===== src/rtl/pfb_reload_arbiter.sv =====
// pfb_reload_arbiter: packet-atomic round-robin arbiter feeding the PFB coefficient reload port
// Optional set-length policing with overlong-set drain is compiled in by PFB_RELOAD_LEN_CHECK_EN.
module pfb_reload_arbiter #(
    parameter int DATA_W     = 32,
    parameter int NUM_COEFFS = 65536,
    parameter int CNT_W      = 17
) (
    input  logic              clk,
    input  logic              sync_reset,
    input  logic              s0_axis_tvalid,
    input  logic [DATA_W-1:0] s0_axis_tdata,
    input  logic              s0_axis_tlast,
    output logic              s0_axis_tready,
    input  logic              s1_axis_tvalid,
    input  logic [DATA_W-1:0] s1_axis_tdata,
    input  logic              s1_axis_tlast,
    output logic              s1_axis_tready,
    output logic              m_axis_reload_tvalid,
    output logic [DATA_W-1:0] m_axis_reload_tdata,
    output logic              m_axis_reload_tlast,
    input  logic              m_axis_reload_tready,
    output logic [1:0]        grant,
    output logic              pkt_done,
    output logic              len_err
);
    typedef enum logic [1:0] {IDLE, GNT0, GNT1, DRAIN} state_t;

    state_t state_q, state_d;
    logic   last_grant_q, last_grant_d;
    logic   pkt_done_q, pkt_done_d;
    logic   sel, pass, own, sv, sl, force_last, src_rdy;
`ifdef PFB_RELOAD_LEN_CHECK_EN
    logic             len_err_q, len_err_d;
    logic [CNT_W-1:0] cnt_q, cnt_d;
`endif

    // The beat counter must be able to reach NUM_COEFFS without wrapping
    if ((64'd1 << CNT_W) <= 64'(NUM_COEFFS)) begin : g_bad_cnt_w
        $error("CNT_W too narrow for NUM_COEFFS");
    end

    // Steer the owning source onto the reload stream; everything visible is held low in reset
    always_comb begin
        sel  = (state_q == GNT1) || (state_q == DRAIN && last_grant_q);
        pass = (state_q == GNT0) || (state_q == GNT1);
        own  = pass || (state_q == DRAIN);
        sv   = sel ? s1_axis_tvalid : s0_axis_tvalid;
        sl   = sel ? s1_axis_tlast : s0_axis_tlast;
`ifdef PFB_RELOAD_LEN_CHECK_EN
        force_last = pass && (cnt_q == CNT_W'(NUM_COEFFS - 1));
        len_err    = len_err_q && !sync_reset;
`else
        force_last = 1'b0;
        len_err    = 1'b0;
`endif
        src_rdy              = !sync_reset && own && (state_q == DRAIN || m_axis_reload_tready);
        s0_axis_tready       = src_rdy && !sel;
        s1_axis_tready       = src_rdy && sel;
        m_axis_reload_tvalid = !sync_reset && pass && sv;
        m_axis_reload_tdata  = sel ? s1_axis_tdata : s0_axis_tdata;
        m_axis_reload_tlast  = sl || force_last;
        grant                = (sync_reset || !own) ? 2'b00 : (sel ? 2'b10 : 2'b01);
        pkt_done             = pkt_done_q && !sync_reset;
    end

    // Arbitrate in IDLE (skipping the completion cycle), track the set, police its length
    always_comb begin
        state_d      = state_q;
        last_grant_d = last_grant_q;
        pkt_done_d   = 1'b0;
`ifdef PFB_RELOAD_LEN_CHECK_EN
        len_err_d    = 1'b0;
        cnt_d        = cnt_q;
`endif
        case (state_q)
            IDLE: begin
`ifdef PFB_RELOAD_LEN_CHECK_EN
                cnt_d = '0;
`endif
                if (!pkt_done_q && (s0_axis_tvalid || s1_axis_tvalid))
                    state_d = (s0_axis_tvalid && (!s1_axis_tvalid || last_grant_q)) ? GNT0 : GNT1;
            end
            GNT0, GNT1: begin
                if (sv && m_axis_reload_tready) begin
`ifdef PFB_RELOAD_LEN_CHECK_EN
                    cnt_d = cnt_q + CNT_W'(1);
`endif
                    if (sl) begin
                        state_d      = IDLE;
                        last_grant_d = sel;
                        pkt_done_d   = 1'b1;
`ifdef PFB_RELOAD_LEN_CHECK_EN
                        len_err_d    = !force_last;
`endif
                    end else if (force_last) begin
                        state_d      = DRAIN;
                        last_grant_d = sel;
                    end
                end
            end
            DRAIN: begin
                if (sv && sl) begin
                    state_d    = IDLE;
                    pkt_done_d = 1'b1;
`ifdef PFB_RELOAD_LEN_CHECK_EN
                    len_err_d  = 1'b1;
`endif
                end
            end
        endcase
    end

    // State registers with synchronous reset; source 0 wins the first tie
    always_ff @(posedge clk) begin
        if (sync_reset) begin
            state_q      <= IDLE;
            last_grant_q <= 1'b1;
            pkt_done_q   <= 1'b0;
`ifdef PFB_RELOAD_LEN_CHECK_EN
            len_err_q    <= 1'b0;
            cnt_q        <= '0;
`endif
        end else begin
            state_q      <= state_d;
            last_grant_q <= last_grant_d;
            pkt_done_q   <= pkt_done_d;
`ifdef PFB_RELOAD_LEN_CHECK_EN
            len_err_q    <= len_err_d;
            cnt_q        <= cnt_d;
`endif
        end
    end
endmodule

===== config.mk =====
export PLATFORM = asap7
export DESIGN_NAME = pfb_reload_arbiter
export DESIGN_NICKNAME = d
export VERILOG_FILES = /design/src/rtl/pfb_reload_arbiter.sv
export SDC_FILE = /design/constraint.sdc
export NUM_CORES = 1
export LEC_CHECK = 0
export BUFFER_PORTS_ARGS = -buffer_cell BUFx2_ASAP7_75t_R
export CORE_MARGIN = 1
export CORE_UTILIZATION = 37
export CORNER = WC
export CTS_BUF_LIST = BUFx16f_ASAP7_75t_R
export CTS_CLUSTER_SIZE = 12
export DETAILED_ROUTE_END_ITERATION = 10
export GPL_TIMING_DRIVEN = 0
export PLACE_DENSITY = 0.89
export SLEW_MARGIN = 20
export SYNTH_ARGS = -nofsm -noshare
export SYNTH_HDL_FRONTEND = slang
export SYNTH_SLANG_ARGS = --single-unit

===== constraint.sdc =====
# times in ps, capacitances in fF
create_clock -name clk -period 679 [get_ports clk]
set_clock_uncertainty 20 [all_clocks]
set_input_delay 67.9 -clock clk [delete_from_list [all_inputs] [get_ports clk]]
set_output_delay 67.9 -clock clk [all_outputs]
set_load 1 [all_outputs]

Word level (Yosys, flattened, before mapping). Cells that the tools add are included.

Output and inout bits: 40. Flip-flop bits (word level): 4. Word-level logic and storage cells: 54. Input port bits: 71.

Equal/unequal tests: 7. Mux-type cells: 16. Reduce and logical (&&, ||, !) cells: 28.

Operator list (count): $mux W32 (1); $mux W2 (7); $logic_and A1 B1 Y1 (12); $logic_or A1 B1 Y1 (7); $mux W1 (6); $ne A2 B2 Y1 const B (3); $pmux W2 S3 (1); $logic_not A1 Y1 (5); $eq A2 B2 Y1 const B (2); $reduce_and A4 Y1 (1); $reduce_and A3 Y1 (1); $eq A2 B1 Y1 const B (1); $logic_not A2 Y1 (1); $ne A2 B1 Y1 const B (1); $pmux W1 S2 (1); $reduce_or A2 Y1 (1).

Longest topological paths before layout. Gate-level depths: netlist of the first run.

Word-level depth: 7. Mapped depth: 7.

Worst setup path after synthesis of the first run. OpenSTA, ideal clock, no wires.

Kind: register -> output. Start: reg state_q[1]. End: out m_axis_reload_tdata[19]. Cell stages (with the launch flop): 6. Path slack: 301.1 ps. Buffers on the path: 1. Data required time: 591.1 ps. Arrival: 290.0 ps. Cell sequence: DFFHQNx1 -> INVx3 -> OA21x2 -> BUFx2 -> AND2x2 -> AO21x1.

Cells in the longest elaborated chain, start to end: 4. Elaborated cells on any way between the ends: 5. Classes of those cells: 2 x eq/ne; 1 x mux; 2 x reduce/logical.

Ends and longest elaborated chain: from (decl) (line 28) `state_t state_q, state_d;`; from (signal assigned) (line 124) `state_q <= state_d;`; $eq A2 B2 Y1 (line 44) `sel = (state_q == GNT1) || (state_q == DRAIN && last_grant_q);`; $logic_and A1 B1 Y1 (line 44); $logic_or A1 B1 Y1 * (line 44); $mux W32 * (line 60) `m_axis_reload_tdata = sel ? s1_axis_tdata : s0_axis_tdata;`; to (decl) (line 19) `output logic [DATA_W-1:0] m_axis_reload_tdata,`.

Mark *: on every way between the ends. The rest lies on a longest branch, timed or not.

Worst setup path in the final report of the first run.
Start: reg state_q[1]. End: out m_axis_reload_tdata[16].

The elaborated chain is that of the path after synthesis.

==> results of run 1 <==
==> routing by layer <==
layer	GRT usage	part of all wire	vias up
M6	0	0	0
M5	0.0511	0.096	0
M4	0.0435	0.17	60
M3	0.162	0.39	131
M1	-	-	618
M2	0.183	0.33	640
M7	0	0	-
==> state kept, by name (all words and copies together) (netlist names) <==
name	cells
pkt_done_q	1
last_grant_q	1
state_q	2
==> power groups by stage <==
stage                     registers, µW  clock network, µW  logic (µW)
after floorplan                    7.55                  0        24.9
after detailed placement           7.64                  0        41.5
after global placement             7.65                  0        41.3
final                              7.55               27.9        41.2
after global routing               7.62               28.5        43.2
after CTS                          7.56               28.2        41.6
==> path summary, 6_finish.rpt <==
kind	startpoint	end	slack (ps)
worst min-delay path	sync_reset	last_grant_q	42
worst max register to register	state_q[1]	state_q[0]	306
worst max-delay path	state_q[1]	m_axis_reload_tdata[16]	200
worst min register to register	last_grant_q	state_q[0]	133
==> worst register-to-register path, stage delays in order (launching register included) <==
cell,delay (ps)
DFFHQNx1,111
INVx3,32
OA211x2,63
AO21x2,46
OAI21x1,17
AO32x1,41
BUFx3,25
==> logic make-up (layout without fill, tap and decap cells) <==
group,after synthesis,after routing
DFF,4,4
buffers and inverters,15,127
other,1,1
AOI/OAI and AO/OA,46,46
xor gates and xnor gates,1,1
and+or+nand+nor,49,49
adders and majority gates,1,1
==> cell type report <==
type,count,area (µm²)
flip-flops and latches,4,1.17
multi-input cells,97,8.85
clock buffers,3,0.962
fillers,183,8.18
tie cells,1,0.0437
repair buffers,109,7.95
inverters,5,0.306
well taps,40,1.17
plain buffers,10,0.831
==> layout by cell type, fill, tap and decap left out, types with 3 or more instances in the layout <==
| cell | instances |
|---|---|
| BUFx2 | 116 |
| AND2x2 | 39 |
| DFFHQNx1 | 4 |
| AND3x1 | 4 |
| BUFx16f | 3 |
| AO21x1 | 35 |
| INVx1 | 3 |
| OA21x2 | 5 |
==> per-stage QoR <==
stage	std cells	utilization	cell area, µm²
floorplan	117	-	11.2
global placement	266	0.690	20.3
detailed placement	266	0.690	20.3
CTS	269	0.722	21.3
global route	269	0.722	21.3
finish	269	0.722	21.3
==> metrics.md, run 1 <==
| Metric | Value |
|---|---|
| DR WL M3 | 165 µm |
| GPL Wtd Cong | 0.499 |
| M2 wire length | 138 µm |
| Drt pass-1 iters | 2 |
| Hold_ws | 42.0 ps |
| Worst-path clk slew | 9 ps |
| Setup tns final | 0 ps |
| Vias in the first global route | 1,421 |
| Largest family of logic cells by synthesized area | simple AND/OR/NAND/NOR gates |
| CTS tree | built |
| Worst-skew pair later-pin latency | 47 ps |
| Final min period | 479 ps |
| Worst vdd ir | 2.08 mV |
| Largest net degree at the start of global routing | 11 |
| Final Setup Violations | 0 |
| Syn-to-layout area delta | 90.0% |
| Slew @ Worst Pin | 99.3 ps |
| Port Buffers | 109 |
| First-pass GRT wire length | 653 µm |
| Die Y | 7.50 µm |
| Clock Tree Buf Depth | 2 |
| Most frequent cell after synthesis | AND2x2 |
| Internal | 55.2 µW |
| Post-synthesis cell count | 117 |
| Static Leak | 0.304 µW |
| Num rows | 20 |
| Place WS | 247 ps |
| Seq pwr share | 0.098 |
| Leading post-synthesis cells by cell area | AND2x2, AO21x1, DFFHQNx1 |
| Post-synthesis adder-cell area fraction | 0.0117 |
| Final ANT Viol Nets | 0 |
| Compound-Gate Fraction of Synth Area | 0.379 |
| Initial Util | 0.380 |
| Slowest CP cell | DFFHQNx1 |
| Register area share after synthesis | 0.104 |
| Xor/xnor cell area share of the yosys netlist | 0.0143 |
| Clock sink count | 4 |
| Layout Nets | 302 |
| Final Max Tran Viols | 0 |
| Avg Vias per Cell | 5.39 |
| Post-Syn Nets | 188 |
| DRC viols | 0 |
| # H-tree levels | 1 |
| Die X | 7.50 µm |
| Synth unique cells | 21 |
| Simple-gate share of the synthesized area | 0.385 |
| Primary FF master, synth | DFFHQNx1 |
| Sw frac | 0.277 |
| Area of the core | 29.5 µm² |
| P_sw | 21.2 µW |
| Critical Path Stages | 6 |
| CP required | 591 ps |
| Status | finished clean |
| Hpwl dp | 379 µm |
| Cts repair resizes | 0 |
| Boundary Pins | 111 |
| Power Total | 76.7 µW |
| Delay of the slowest cell on the worst path | 111 ps |
| Tcrit/Tclk final | 0.706 |
| GRT overflow | 0 |
| GR Util All Layers | 0.0892 |
| Clock Power Share | 0.364 |
| Top cells by count, synth | AND2x2, AO21x1, BUFx2 |
| Crit-path most repeated cell | BUFx2 |
| Largest area contributor in the netlist | AND2x2 |
| Fraction of layout cells with a size suffix above 1 | 0.755 |
| Max_slew headroom | 0.690 |
| Startpoint type of the worst setup path | register |
| Postcts setup bufs | 0 |
| DR WL M4 | 73 µm |
| Worst hold path type | in -> reg |
| CP cell instances | INVx3, OA21x2, BUFx2, AND2x2, AO21x1, BUFx2 |
| Die area | 56.3 µm² |
| Crit path DAT | 391 ps |
| PD cells | 3600 nW/µm² |
| Highest Clock Rate | 2090 MHz |
| Cts hold-fix bufs | 0 |
| Worst hold path stage count | 2 |
| CP max FO | 10 |
| Routed wire per std cell | 1.55 µm |
| Cell Area, Synth | 11.2 µm² |
| Comb pwr share | 0.537 |
| Post-synth top area share | 0.305 |
| CP Buf/Inv Count | 3 |
| FF-to-FF path depth | 6 |
| Hold Vio Cnt, Final | 0 |
| Via count | 1,449 |
| Number of diodes | 0 |
| Post-Route WL | 418 µm |
| Cts bufs inserted | 3 |
| DR iter-0 viols | 18 |
| Yosys Warn Count | 1 |
| Family with the most delay on the worst path | buffers and inverters |
| Avg Cell Area, Syn | 0.0957 µm² |
| Setup crit end kind | output pin |
| Asr flop ratio synth | 0 |
| Final setup slack of the worst path | 200 ps |
| RSZ-0062 raised after global routing | no |
| Seq cells post-synth | 4 |
| Crit Path Class | reg -> out |
| CTS root buffer | BUFx16f |
| Max-cap violations | 0 |
Note: power is estimated with default switching activity, not from simulation.
==> run 2, diff against run 1 <==
--- a/config.mk
+++ b/config.mk
@@ -7,13 +7,13 @@
 export LEC_CHECK = 0
 export BUFFER_PORTS_ARGS = -buffer_cell BUFx2_ASAP7_75t_R
 export CORE_MARGIN = 1
-export CORE_UTILIZATION = 37
+export CORE_UTILIZATION = 31
 export CORNER = WC
 export CTS_BUF_LIST = BUFx16f_ASAP7_75t_R
 export CTS_CLUSTER_SIZE = 12
 export DETAILED_ROUTE_END_ITERATION = 10
 export GPL_TIMING_DRIVEN = 0
-export PLACE_DENSITY = 0.89
+export PLACE_DENSITY = 0.8
 export SLEW_MARGIN = 20
 export SYNTH_ARGS = -nofsm -noshare
 export SYNTH_HDL_FRONTEND = slang
==> constraint.sdc (replaced) <==
# times in ps, capacitances in fF
create_clock -name clk -period 440 [get_ports clk]
set_clock_uncertainty 20 [all_clocks]
set_input_delay 44 -clock clk [delete_from_list [all_inputs] [get_ports clk]]
set_output_delay 44 -clock clk [all_outputs]
set_load 1 [all_outputs]
==> run 2 against run 1 <==
Utilization down 8.1 points. Global-route usage shrank 1.1 points. Count of clock-buffer cells in the layout did not move. Critical endpoint is now m_axis_reload_tdata[4].
==> metrics.md, run 2 (same netlist as run 1, synthesis figures left out) <==
| Metric | Value |
|---|---|
| Status | finished clean (unchanged) |
| Worst vdd ir | 2.07 mV (was 2.08 mV) |
| Routed wire per std cell | 1.47 µm (was 1.55 µm) |
| Biggest regs | state_q: 2 flops, last_grant_q: 1 flops, pkt_done_q: 1 flops (unchanged) |
| Seq pwr share | 0.092 (was 0.098) |
| # H-tree levels | 1 (unchanged) |
| Power Total | 119 µW (was 76.7 µW) |
| Die area | 64.2 µm² (was 56.3 µm²) |
| Initial Util | 0.332 (was 0.380) |
| Clock Power Share | 0.361 (was 0.364) |
| Crit path DAT | 358 ps (was 391 ps) |
| Max reg flops | 2 (unchanged) |
| Max-cap violations | 0 (unchanged) |
| Final setup slack of the worst path | 17.6 ps (was 200 ps) |
| Final Max Tran Viols | 0 (unchanged) |
| CP Buf/Inv Count | 3 (unchanged) |
| CP max FO | 10 (unchanged) |
| Fraction of layout cells with a size suffix above 1 | 0.759 (was 0.755) |
| Slowest CP cell | DFFHQNx1 (unchanged) |
| GPL Wtd Cong | 0.523 (was 0.499) |
| Clock sink count | 4 (unchanged) |
| Slew @ Worst Pin | 74.3 ps (was 99.3 ps) |
| CTS tree | built (unchanged) |
| Largest net degree at the start of global routing | 11 (unchanged) |
| Final ANT Viol Nets | 0 (unchanged) |
| Fill cells | 212 (was 183) |
| Hold Vio Cnt, Final | 0 (unchanged) |
| Clock Tree Buf Depth | 2 (unchanged) |
| DR WL M3 | 157 µm (was 165 µm) |
| CP cell instances | BUFx6f, OA21x2, BUFx3, AND2x2, AO21x1, BUFx2 (was INVx3, OA21x2, BUFx2, AND2x2, AO21x1, BUFx2) |
| Drt pass-1 iters | 1 (was 2) |
| Layout Nets | 305 (was 302) |
| Cts bufs inserted | 3 (unchanged) |
| Worst hold path stage count | 2 (unchanged) |
| Tcrit/Tclk final | 0.960 |
| Hpwl dp | 358 µm (was 379 µm) |
| Worst-path clk slew | 10 ps (was 9 ps) |
| Number of diodes | 0 (unchanged) |
| Leading cell type in the layout, fill and taps excluded | BUFx2 (unchanged) |
| Max_slew headroom | 0.768 (was 0.690) |
| FF-to-FF path depth | 6 (unchanged) |
| Area of the core | 33.7 µm² (was 29.5 µm²) |
| Placed instance area | 20.4 µm² (was 20.3 µm²) |
| Via count | 1,472 (was 1,449) |
| Hold_ws | 18.3 ps (was 42.0 ps) |
| Comb pwr share | 0.547 (was 0.537) |
| P_sw | 32.7 µW (was 21.2 µW) |
| Vias in the first global route | 1,492 (was 1,421) |
| CTS root buffer | BUFx16f (unchanged) |
| Setup crit end kind | output pin (unchanged) |
| Highest Clock Rate | 2370 MHz |
| Worst hold path type | in -> reg (unchanged) |
| Biggest register | state_q (unchanged) |
| Avg Vias per Cell | 5.37 (was 5.39) |
| First-pass GRT wire length | 665 µm (was 653 µm) |
| GRT overflow | 0 (unchanged) |
| DR WL M4 | 50 µm (was 73 µm) |
| Die Y | 8.01 µm (was 7.50 µm) |
| Cts hold-fix bufs | 0 (unchanged) |
| Final Setup Violations | 0 (unchanged) |
| Die X | 8.01 µm (was 7.50 µm) |
| Boundary Pins | 111 (unchanged) |
| Crit Path Class | reg -> out (unchanged) |
| Most frequent cells in the layout | BUFx2, AND2x2, AO21x1 (unchanged) |
| Sw frac | 0.274 (was 0.277) |
| Syn-to-layout area delta | 92.8% (was 90.0%) |
| GR Util All Layers | 0.0779 (was 0.0892) |
| Final min period | 422 ps |
| Port Buffers | 109 (unchanged) |
| Startpoint type of the worst setup path | register (unchanged) |
| Setup tns final | 0 ps (unchanged) |
| PD cells | 5520 nW/µm² (was 3600 nW/µm²) |
| Delay of the slowest cell on the worst path | 76 ps (was 111 ps) |
| Internal reg-to-reg setup slack | 88 ps (was 306 ps) |
| Design area | 21.6 µm² (was 21.3 µm²) |
| Family with the most delay on the worst path | buffers and inverters (unchanged) |
| Place WS | 36.9 ps (was 247 ps) |
| Worst r2r dst | state_q[0] (unchanged) |
| CP startpoint | state_q[0] (was state_q[1]) |
| Internal | 86.2 µW (was 55.2 µW) |
| Worst-skew pair later-pin latency | 46 ps (was 47 ps) |
| RSZ-0062 raised after global routing | no (unchanged) |
| M2 wire length | 146 µm (was 138 µm) |
| Hold Path Sink | last_grant_q (unchanged) |
| R2r startpoint | state_q[1] (unchanged) |
| Num rows | 21 (was 20) |
| Post-Route WL | 402 µm (was 418 µm) |
| Static Leak | 0.311 µW (was 0.304 µW) |
| DR iter-0 viols | 0 (was 18) |
| CP required | 376 ps (was 591 ps) |
| Startpoint of the worst hold path | sync_reset (unchanged) |
| DRC viols | 0 (unchanged) |
==> run 2: cell types whose count changed in the layout (fill, tap and decap cells not counted), sizes merged <==
cell  previous run  this run
BUF            122       125
==> run 2: routing by layer <==
metal  share of wire  up-vias  track usage
M7                 0        -            0
M6                 0        0            0
M5              0.12        0       0.0520
M4              0.12       59       0.0402
M3              0.39      132        0.134
M2              0.36      656        0.161
M1                 -      625            -
==> run 2: worst max path at each step <==
stage | end | slack, ps | cells after the start
3_5_place_dp | m_axis_reload_tdata[4] | 37 | 6
5_1_grt | m_axis_reload_tdata[4] | 6 | 6
2_1_floorplan | state_q[0] | 79 | 6
6_report | m_axis_reload_tdata[4] | 18 | 6
3_3_place_gp | m_axis_reload_tdata[4] | 35 | 6
4_1_cts | m_axis_reload_tdata[4] | 6 | 6
==> run 2: final cells by class <==
class	instances	area, µm²	area share
Clock buffer	3	0.962	0.0446
Sequential cell	4	1.17	0.0540
Inverter	5	0.306	0.0142
Buffer	10	0.875	0.0405
Tie cell	1	0.0437	0.00203
Tap cell	42	1.22	0.0567
Multi-Input combinational cell	97	8.85	0.410
Timing Repair Buffer	112	8.16	0.378
==> run 2: through the flow <==
step / util / std cells
after global placement: 0.605 / 268
after global routing: 0.641 / 274
after floorplan: - / 117
after detailed placement: 0.605 / 268
after CTS: 0.640 / 274
final: 0.641 / 274
==> run 2: power groups by stage <==
stage | logic [µW] | registers (µW) | clock network [µW]
2_1_floorplan | 38.3 | 11.6 | 0
3_3_place_gp | 63.5 | 11.8 | 0
3_5_place_dp | 63.8 | 11.8 | 0
4_1_cts | 65.5 | 11.0 | 43.2
5_1_grt | 68.8 | 11.1 | 43.7
6_report | 65.2 | 11.0 | 43.0
==> run 2: repair_timing <==
item | 4_1_cts | 5_1_grt
gates cloned | 0 | 0
gates resized for setup | 0 | 3
endpoints found under the setup margin | 28 | 21
setup buffers | 3 | 0
